==> config.mk <==
export PLATFORM = asap7
export DESIGN_NAME = img_pixel_capture_flat
export DESIGN_NICKNAME = d
export VERILOG_FILES = /design/src/rtl/img_pixel_capture_if.sv /design/src/rtl/img_pixel_capture.sv /design/src/flat_wrapper.sv
export SDC_FILE = /design/constraint.sdc
export NUM_CORES = 1
export LEC_CHECK = 0
export BUFFER_PORTS_ARGS = -buffer_cell BUFx2_ASAP7_75t_R
export CORE_ASPECT_RATIO = 1.75
export CORE_MARGIN = 0.75
export CORE_UTILIZATION = 30
export CORNER = TC
export CTS_BUF_LIST = BUFx4_ASAP7_75t_R
export CTS_CLUSTER_SIZE = 10
export DETAILED_ROUTE_END_ITERATION = 10
export PLACE_DENSITY = 0.45
export SYNTH_ARGS = -nofsm -noshare
export SYNTH_HDL_FRONTEND = slang
export SYNTH_SLANG_ARGS = --single-unit
==> constraint.sdc <==
# times in ps, capacitances in fF
create_clock -name clk -period 510 [get_ports clk]
set_input_delay 102 -clock clk [delete_from_list [all_inputs] [get_ports clk]]
set_output_delay 102 -clock clk [all_outputs]
set_load 1 [all_outputs]
==> src/rtl/img_pixel_capture_if.sv <==
// img_pixel_capture_if: pixel word write bus from the capture stage to the RAM writer
interface img_pixel_capture_if;
  logic        w_valid;
  logic [15:0] w_data;
  logic        w_ready;
  modport master (output w_valid, output w_data, input w_ready);
  modport slave (input w_valid, input w_data, output w_ready);
endinterface

==> src/rtl/img_pixel_capture.sv <==
// img_pixel_capture: frame-aligned sensor pixel capture into 16-bit words with per-frame statistics
module img_pixel_capture #(
  parameter int          PixelCountWidth    = 24,
  parameter int          LineCountWidth     = 12,
  parameter logic [11:0] HighlightThreshold = 12'hFC0,
  parameter logic [11:0] ShadowThreshold    = 12'h03F
) (
  input  logic                       clk,
  input  logic                       rst_,
  input  logic                       img_fv,
  input  logic                       img_lv,
  input  logic [11:0]                img_d,
  input  logic                       trigger,
  input  logic [1:0]                 skip_frames,
  input  logic [PixelCountWidth-1:0] max_pixels,
  output logic                       busy,
  output logic                       done,
  img_pixel_capture_if.master        wr,
  output logic [PixelCountWidth-1:0] stat_pixel_count,
  output logic [LineCountWidth-1:0]  stat_line_count,
  output logic [PixelCountWidth-1:0] stat_highlight_count,
  output logic [PixelCountWidth-1:0] stat_shadow_count,
  output logic [31:0]                stat_checksum,
  output logic                       stat_overflow,
  output logic                       stat_truncated
);
  localparam int PW = PixelCountWidth;
  localparam int LW = LineCountWidth;
  typedef enum logic [2:0] {IDLE, WAIT_FV_LOW, WAIT_FV_HIGH, SKIP, CAPTURE, DONE} state_t;
  state_t        state_q, state_d;
  logic          fv_q, fv_d, lv_q, lv_d, fvp_q, fvp_d, lvp_q, lvp_d;
  logic [11:0]   pix_q, pix_d, wd_q, wd_d;
  logic [1:0]    skip_q, skip_d;
  logic [PW-1:0] max_q, max_d, cnt_q, cnt_d, hi_q, hi_d, sh_q, sh_d;
  logic [LW-1:0] lines_q, lines_d;
  logic [31:0]   ck_q, ck_d;
  logic          wv_q, wv_d, ovf_q, ovf_d, trunc_q, trunc_d;
  logic          fv_rise, fv_fall, cap, eligible;
  always_comb begin
    state_d  = state_q;
    fv_d     = img_fv;
    lv_d     = img_lv;
    pix_d    = img_d;
    fvp_d    = fv_q;
    lvp_d    = lv_q;
    skip_d   = skip_q;
    max_d    = max_q;
    wv_d     = 1'b0;
    wd_d     = wd_q;
    cnt_d    = cnt_q;
    lines_d  = lines_q;
    hi_d     = hi_q;
    sh_d     = sh_q;
    ck_d     = ck_q;
    ovf_d    = ovf_q | (wv_q & ~wr.w_ready);
    trunc_d  = trunc_q;
    fv_rise  = fv_q & ~fvp_q;
    fv_fall  = ~fv_q & fvp_q;
    // the frame-start cycle itself is captured, so capture is live one cycle before CAPTURE
    cap      = (state_q == CAPTURE) | ((state_q == WAIT_FV_HIGH) & fv_rise & (skip_q == 2'd0));
    eligible = cap & fv_q & lv_q;
    case (state_q)
      IDLE: if (trigger) begin
        state_d = WAIT_FV_LOW;
        skip_d  = skip_frames;
        max_d   = max_pixels;
        cnt_d   = '0;
        lines_d = '0;
        hi_d    = '0;
        sh_d    = '0;
        ck_d    = '0;
        ovf_d   = 1'b0;
        trunc_d = 1'b0;
      end
      WAIT_FV_LOW:  state_d = fv_q ? WAIT_FV_LOW : WAIT_FV_HIGH;
      WAIT_FV_HIGH: if (fv_rise) begin
        state_d = (skip_q == 2'd0) ? CAPTURE : SKIP;
        skip_d  = (skip_q == 2'd0) ? skip_q : skip_q - 2'd1;
      end
      SKIP:    state_d = fv_fall ? WAIT_FV_HIGH : SKIP;
      CAPTURE: state_d = fv_fall ? DONE : CAPTURE;
      DONE:    state_d = IDLE;
      default: state_d = IDLE;
    endcase
    if (eligible & ~lvp_q)
      lines_d = (lines_q == '1) ? lines_q : lines_q + LW'(1);
    if (eligible & ((max_q == '0) | (cnt_q < max_q))) begin
      wv_d  = 1'b1;
      wd_d  = pix_q;
      cnt_d = (cnt_q == '1) ? cnt_q : cnt_q + PW'(1);
      ck_d  = ck_q + 32'(pix_q);
      hi_d  = ((pix_q >= HighlightThreshold) & (hi_q != '1)) ? hi_q + PW'(1) : hi_q;
      sh_d  = ((pix_q <= ShadowThreshold) & (sh_q != '1)) ? sh_q + PW'(1) : sh_q;
    end else if (eligible) begin
      trunc_d = 1'b1;
    end
  end
  always_ff @(posedge clk or negedge rst_) begin
    if (!rst_) begin
      state_q <= IDLE;
      fv_q    <= 1'b0;
      lv_q    <= 1'b0;
      pix_q   <= '0;
      fvp_q   <= 1'b1;
      lvp_q   <= 1'b0;
      skip_q  <= '0;
      max_q   <= '0;
      wv_q    <= 1'b0;
      wd_q    <= '0;
      cnt_q   <= '0;
      lines_q <= '0;
      hi_q    <= '0;
      sh_q    <= '0;
      ck_q    <= '0;
      ovf_q   <= 1'b0;
      trunc_q <= 1'b0;
    end else begin
      state_q <= state_d;
      fv_q    <= fv_d;
      lv_q    <= lv_d;
      pix_q   <= pix_d;
      fvp_q   <= fvp_d;
      lvp_q   <= lvp_d;
      skip_q  <= skip_d;
      max_q   <= max_d;
      wv_q    <= wv_d;
      wd_q    <= wd_d;
      cnt_q   <= cnt_d;
      lines_q <= lines_d;
      hi_q    <= hi_d;
      sh_q    <= sh_d;
      ck_q    <= ck_d;
      ovf_q   <= ovf_d;
      trunc_q <= trunc_d;
    end
  end
  assign busy                 = (state_q != IDLE) & (state_q != DONE);
  assign done                 = state_q == DONE;
  assign wr.w_valid           = wv_q;
  assign wr.w_data            = {4'b0, wd_q};
  assign stat_pixel_count     = cnt_q;
  assign stat_line_count      = lines_q;
  assign stat_highlight_count = hi_q;
  assign stat_shadow_count    = sh_q;
  assign stat_checksum        = ck_q;
  assign stat_overflow        = ovf_q;
  assign stat_truncated       = trunc_q;
endmodule

==> src/flat_wrapper.sv <==
// flat-port wrapper written by rule: the top's interface ports become plain ports
module img_pixel_capture_flat 
#(
  parameter int          PixelCountWidth    = 24,
  parameter int          LineCountWidth     = 12,
  parameter logic [11:0] HighlightThreshold = 12'hFC0,
  parameter logic [11:0] ShadowThreshold    = 12'h03F
)
  (clk, rst_, img_fv, img_lv, img_d, trigger, skip_frames, max_pixels, busy, done, stat_pixel_count, stat_line_count, stat_highlight_count, stat_shadow_count, stat_checksum, stat_overflow, stat_truncated, wr_w_valid, wr_w_data, wr_w_ready);
  img_pixel_capture_if wr_i ();
  input  logic clk;
  input  logic rst_;
  input  logic img_fv;
  input  logic img_lv;
  input  logic [11:0] img_d;
  input  logic trigger;
  input  logic [1:0] skip_frames;
  input  logic [PixelCountWidth-1:0] max_pixels;
  output logic busy;
  output logic done;
  output logic [PixelCountWidth-1:0] stat_pixel_count;
  output logic [LineCountWidth-1:0] stat_line_count;
  output logic [PixelCountWidth-1:0] stat_highlight_count;
  output logic [PixelCountWidth-1:0] stat_shadow_count;
  output logic [31:0] stat_checksum;
  output logic stat_overflow;
  output logic stat_truncated;
  output wire logic [$bits(wr_i.w_valid)-1:0] wr_w_valid;
  output wire logic [$bits(wr_i.w_data)-1:0] wr_w_data;
  input wire logic [$bits(wr_i.w_ready)-1:0] wr_w_ready;
  assign wr_w_valid = wr_i.w_valid;
  assign wr_w_data = wr_i.w_data;
  assign wr_i.w_ready = wr_w_ready;
  img_pixel_capture #(.PixelCountWidth(PixelCountWidth), .LineCountWidth(LineCountWidth), .HighlightThreshold(HighlightThreshold), .ShadowThreshold(ShadowThreshold)) u_core (.clk(clk), .rst_(rst_), .img_fv(img_fv), .img_lv(img_lv), .img_d(img_d), .trigger(trigger), .skip_frames(skip_frames), .max_pixels(max_pixels), .busy(busy), .done(done), .wr(wr_i), .stat_pixel_count(stat_pixel_count), .stat_line_count(stat_line_count), .stat_highlight_count(stat_highlight_count), .stat_shadow_count(stat_shadow_count), .stat_checksum(stat_checksum), .stat_overflow(stat_overflow), .stat_truncated(stat_truncated));
endmodule
==> results list <==
- The flow ran to the end, and the final reports show no timing, DRC or antenna violations.
- Hold depth: 1
* Highest attainable clock frequency: between 2000 and 2500 MHz
- Layout Area Growth over Synthesis: 19.44%
* Routed via count: around 11000
- After detailed routing, the number of remaining DRC violations is 0.
- Clock latency on the worst-skew pair, taken at its later pin, is about 80 ps.
- Layout Cell Area excl Fill: 181.0 sq um
* CP arrival: 554 ps
- Internal power summed over all cells: 0.7402 mW
* Initial core utilization: 0.3037
- For the pin with the worst max-slew slack, the measured transition is roughly 220 ps.
* R2r startpoint: u_core.stat_pixel_count[9]$_DFFE_PN0P_
- Of the total power, registers draw 0.391.
- Clock edge transition at the registers on the reported setup and hold paths: approximately 32 ps
- The share of total power dissipated in the clock network is 0.186.
* Share of the synthesized area in the top cell type: 0.4403
- Subtracting the final worst setup slack from the clock period gives 490.8 ps.
- Number of antenna diodes: 0
- Die height: around 31 microns
* HPWL reported at the end of detailed placement: ~2900 microns
- Once layout is complete, the utilization of the core stands at 0.3627.
- The first TritonRoute pass finished after 4 iterations.
- At the end of the flow, the number of nets in the layout was 1506.
- Synth Warn #: 1
- Seq cells post-synth: ~180
- Combinational share of power: 0.424
- Total power divided by cell area: approximately 6900 nW/um^2
* Starting DRT DRC Count: around 210
- The path class of the tightest hold or removal check is input port to flip-flop.
* M4 layer wire length in the routed design: slightly below 300 microns
- Setup violations remaining at the end of the flow were counted as 0.
- In this run, distinct cell masters in the synthesized netlist total 45.
- Number of H-tree levels: 4
- Placeable core region: 499.0 sq um
* Switching power of the nets: about 0.5 mW
- Synthesized area per cell: about 0.14 sq um
* Peak supply drop: ~1700 uV
- STA puts the critical path data required time at ~570 ps.
- STA classifies the critical path startpoint as a flip-flop.
- By instance count, the leading cell after synthesis is DFFASRHQNx1_ASAP7_75t_R.
* FF-to-FF path depth: 10
* Fraction of final layout cells with drive strength greater than 1: 0.3166
* WL per Instance: around 2.3 microns
- Final clock period utilization by the worst path: 0.9624
* Endpoints failing hold: 0
- The tool flagged a number of max-cap violations equal to 0.
- Summed over all layers, the global routing overflow is 0.
- In the final routing, the length of wire on M2 measures 1529 microns.
- At the end of routability-driven placement, the weighted congestion stood at 0.5453.
* Total routing resource utilization after global routing: 0.08173
- Once detail routing completed, the nets flagged for antenna violations numbered 0.
- Tracing the worst setup path back leads to its startpoint at u_core.stat_pixel_count[9]$_DFFE_PN0P_.
- Setup slack closes at 19.18 ps.
- In this run the core area contains ~110 standard-cell rows.
- Along the worst path, the maximum fanout reaches 9.
- I/O Pins: between 150 and 200
* Number of buffers created by CTS: 17
- The die is between 15 and 20 microns wide.
* Max Slew Vio Count: 0
* Cell type with the largest total area after synthesis: DFFASRHQNx1_ASAP7_75t_R
* Clock root buffer: BUFx4_ASAP7_75t_R
* Number of sinks on the clock net: around 180
- Summed over all cells, the static leakage comes to ~140 nW.
* Synthesized instance count: ~1100
* Capturing element type of the critical path: flip-flop
- Hold repair after CTS inserted 0 buffers.
* Terminating pin of the worst hold path: u_core.pix_q[0]$_DFF_PN0_
- The cell area that synthesis handed to floorplanning was between 150 and 200 sq um.
- Setup repair after global routing left no endpoint under its margin.
- Die footprint: just under 600 sq um
* Worst Min Path Start: img_d[0]
- In the synthesized netlist, the cells that appear most often are DFFASRHQNx1_ASAP7_75t_R (176), INVx1_ASAP7_75t_R (154), AO21x1_ASAP7_75t_R (138).
* Fraction of the yosys area taken by sequential cells: 0.4403
* R2R Path End: u_core.stat_pixel_count[15]$_DFFE_PN0P_
* Via count of the first global-routing pass: ~11000
- The clock passes through at most 2 buffers.
- Among all flip-flop cells after synthesis, the most frequent one is DFFASRHQNx1_ASAP7_75t_R.
- By area the synthesized netlist is led by DFFASRHQNx1_ASAP7_75t_R (44%), AO21x1_ASAP7_75t_R (8.0%), NOR2x1_ASAP7_75t_R (4.6%).
- Prior to clock tree synthesis, the placed netlist has a worst setup slack of about 7.5 ps.
- Pin count of the biggest net entering global routing: 79
* Setup clock skew after layout: between 7 and 8 ps
- During placement, the flow inserted port buffers numbering between 150 and 200.
- Critical path start-end classification: flip-flop to flip-flop
* Slew margin rel.: 0.3117
* Detail-routed via count per cell: 6.804
* Switching fraction of total power: 0.4037
- The first global-routing pass estimated about 5900 microns of wire.
- The placed instances occupy a cell area of 177.6 sq um.
- After routing, the total negative slack on setup checks comes to 0 ps.
* FFs w/ async S/R, synth: 1.000
* Wire length on M3: 1962 microns
* Wire length after detailed routing: between 3000 and 4000 microns
- Reg-to-reg slack, setup: 19 ps
- TritonCTS built the clock tree.
layer usage:
layer,global-route usage,share of wire,vias to the layer above
M1,-,-,4319
M3,0.1700,0.51,501
M5,0.01962,0.022,0
M4,0.02565,0.075,82
M7,0,0,-
M2,0.1828,0.40,6597
M6,0,0,0
worst max-delay path by stage:
| stage | end | slack, ps |
|---|---|---|
| 2_1_floorplan | u_core.stat_pixel_count[13]$_DFFE_PN0P_ | 41 |
| 3_3_place_gp | u_core.stat_checksum[23]$_DFFE_PN0P_ | 10 |
| 3_5_place_dp | u_core.stat_checksum[24]$_DFFE_PN0P_ | 7 |
| 4_1_cts | u_core.stat_pixel_count[15]$_DFFE_PN0P_ | 9 |
| 5_1_grt | u_core.stat_shadow_count[17]$_DFFE_PN0P_ | 5 |
| 6_report | u_core.stat_pixel_count[15]$_DFFE_PN0P_ | 19 |
kinds of logic (layout without fill, tap and decap cells):
family                     count (synthesis)  in the layout  share of synthesized area
xor gates and xnor gates                  31             31                    0.03281
adders and majority gates                  8              8                   0.007408
buffers and inverters                    212            398                    0.07322
other                                      2            180                  0.0005773
AOI/OAI and AO/OA                        344            344                     0.2428
and+or+nand+nor                          335            335                     0.2029
DFF                                      176            176                     0.4403
sequential cells by signal, summed over array words and instances, names as in the netlist:
name                         count
u_core.max_q                    24
u_core.fvp_q                     1
u_core.stat_shadow_count        24
u_core.wr.w_valid                1
u_core.stat_highlight_count     24
u_core.stat_pixel_count         24
u_core.state_q                   3
u_core.stat_overflow             1
u_core.stat_truncated            1
u_core.stat_line_count          12
u_core.wd_q                     12
u_core.skip_q                    2
u_core.stat_checksum            32
u_core.fv_q                      1
u_core.pix_q                    12
u_core.lvp_q                     1
u_core.lv_q                      1
cell usage in the layout (no fill, tap or decap), types with 41 or more instances in the layout:
| master | n |
|---|---|
| OR3x1_ASAP7_75t_R | 50 |
| BUFx2_ASAP7_75t_R | 175 |
| OA21x2_ASAP7_75t_R | 63 |
| AND3x1_ASAP7_75t_R | 45 |
| TIEHIx1_ASAP7_75t_R | 176 |
| AO21x1_ASAP7_75t_R | 138 |
| DFFASRHQNx1_ASAP7_75t_R | 176 |
| OR2x2_ASAP7_75t_R | 41 |
| NOR2x1_ASAP7_75t_R | 79 |
| OAI21x1_ASAP7_75t_R | 52 |
| INVx1_ASAP7_75t_R | 154 |
metrics by stage:
stage | power (mW) | instances | hold WS [ps]
6_report | 1.242 | 1690 | 15.10
5_1_grt | 1.301 | 1690 | 4.196
4_1_cts | 1.255 | 1688 | 8.448
3_5_place_dp | 1.023 | 1658 | 53.47
3_3_place_gp | 1.021 | 1658 | 54.00
2_1_floorplan | 0.8986 | 1286 | 50.52
final cells by class:
class	count	area, sq um
sequential	176	66.72
clock buffer	17	1.735
multi-input combinational	718	73.66
tap	218	6.357
fill	2645	318.0
tie	180	7.873
clock inverter	13	1.341
timing repair buffer	213	16.52
inverter	155	6.809
worst max-delay path, stage by stage (launching register included):
cell,delay (ps)
DFFASRHQNx1_ASAP7_75t_R,83
OR4x1_ASAP7_75t_R,45
OR4x1_ASAP7_75t_R,47
OR4x1_ASAP7_75t_R,49
OR3x2_ASAP7_75t_R,48
OR4x1_ASAP7_75t_R,59
NOR3x2_ASAP7_75t_R,31
OA21x2_ASAP7_75t_R,34
BUFx6f_ASAP7_75t_R,23
AO21x1_ASAP7_75t_R,22
OA21x2_ASAP7_75t_R,23
power by group through the flow:
stage	clock network (mW)	logic, mW	registers, mW
2_1_floorplan	0	0.428	0.470
5_1_grt	0.251	0.557	0.492
3_3_place_gp	0	0.525	0.496
6_report	0.231	0.526	0.485
3_5_place_dp	0	0.527	0.496
4_1_cts	0.240	0.529	0.487
repair_timing:
item | 4_1_cts | 5_1_grt
setup buffers | 0 | 2
endpoints found under the hold margin | 0 | 0
gates resized for setup | 1 | 0
cloned | 0 | 0
endpoints found under the setup margin | 4 | 3
Note: power is estimated with default switching activity, not from simulation.
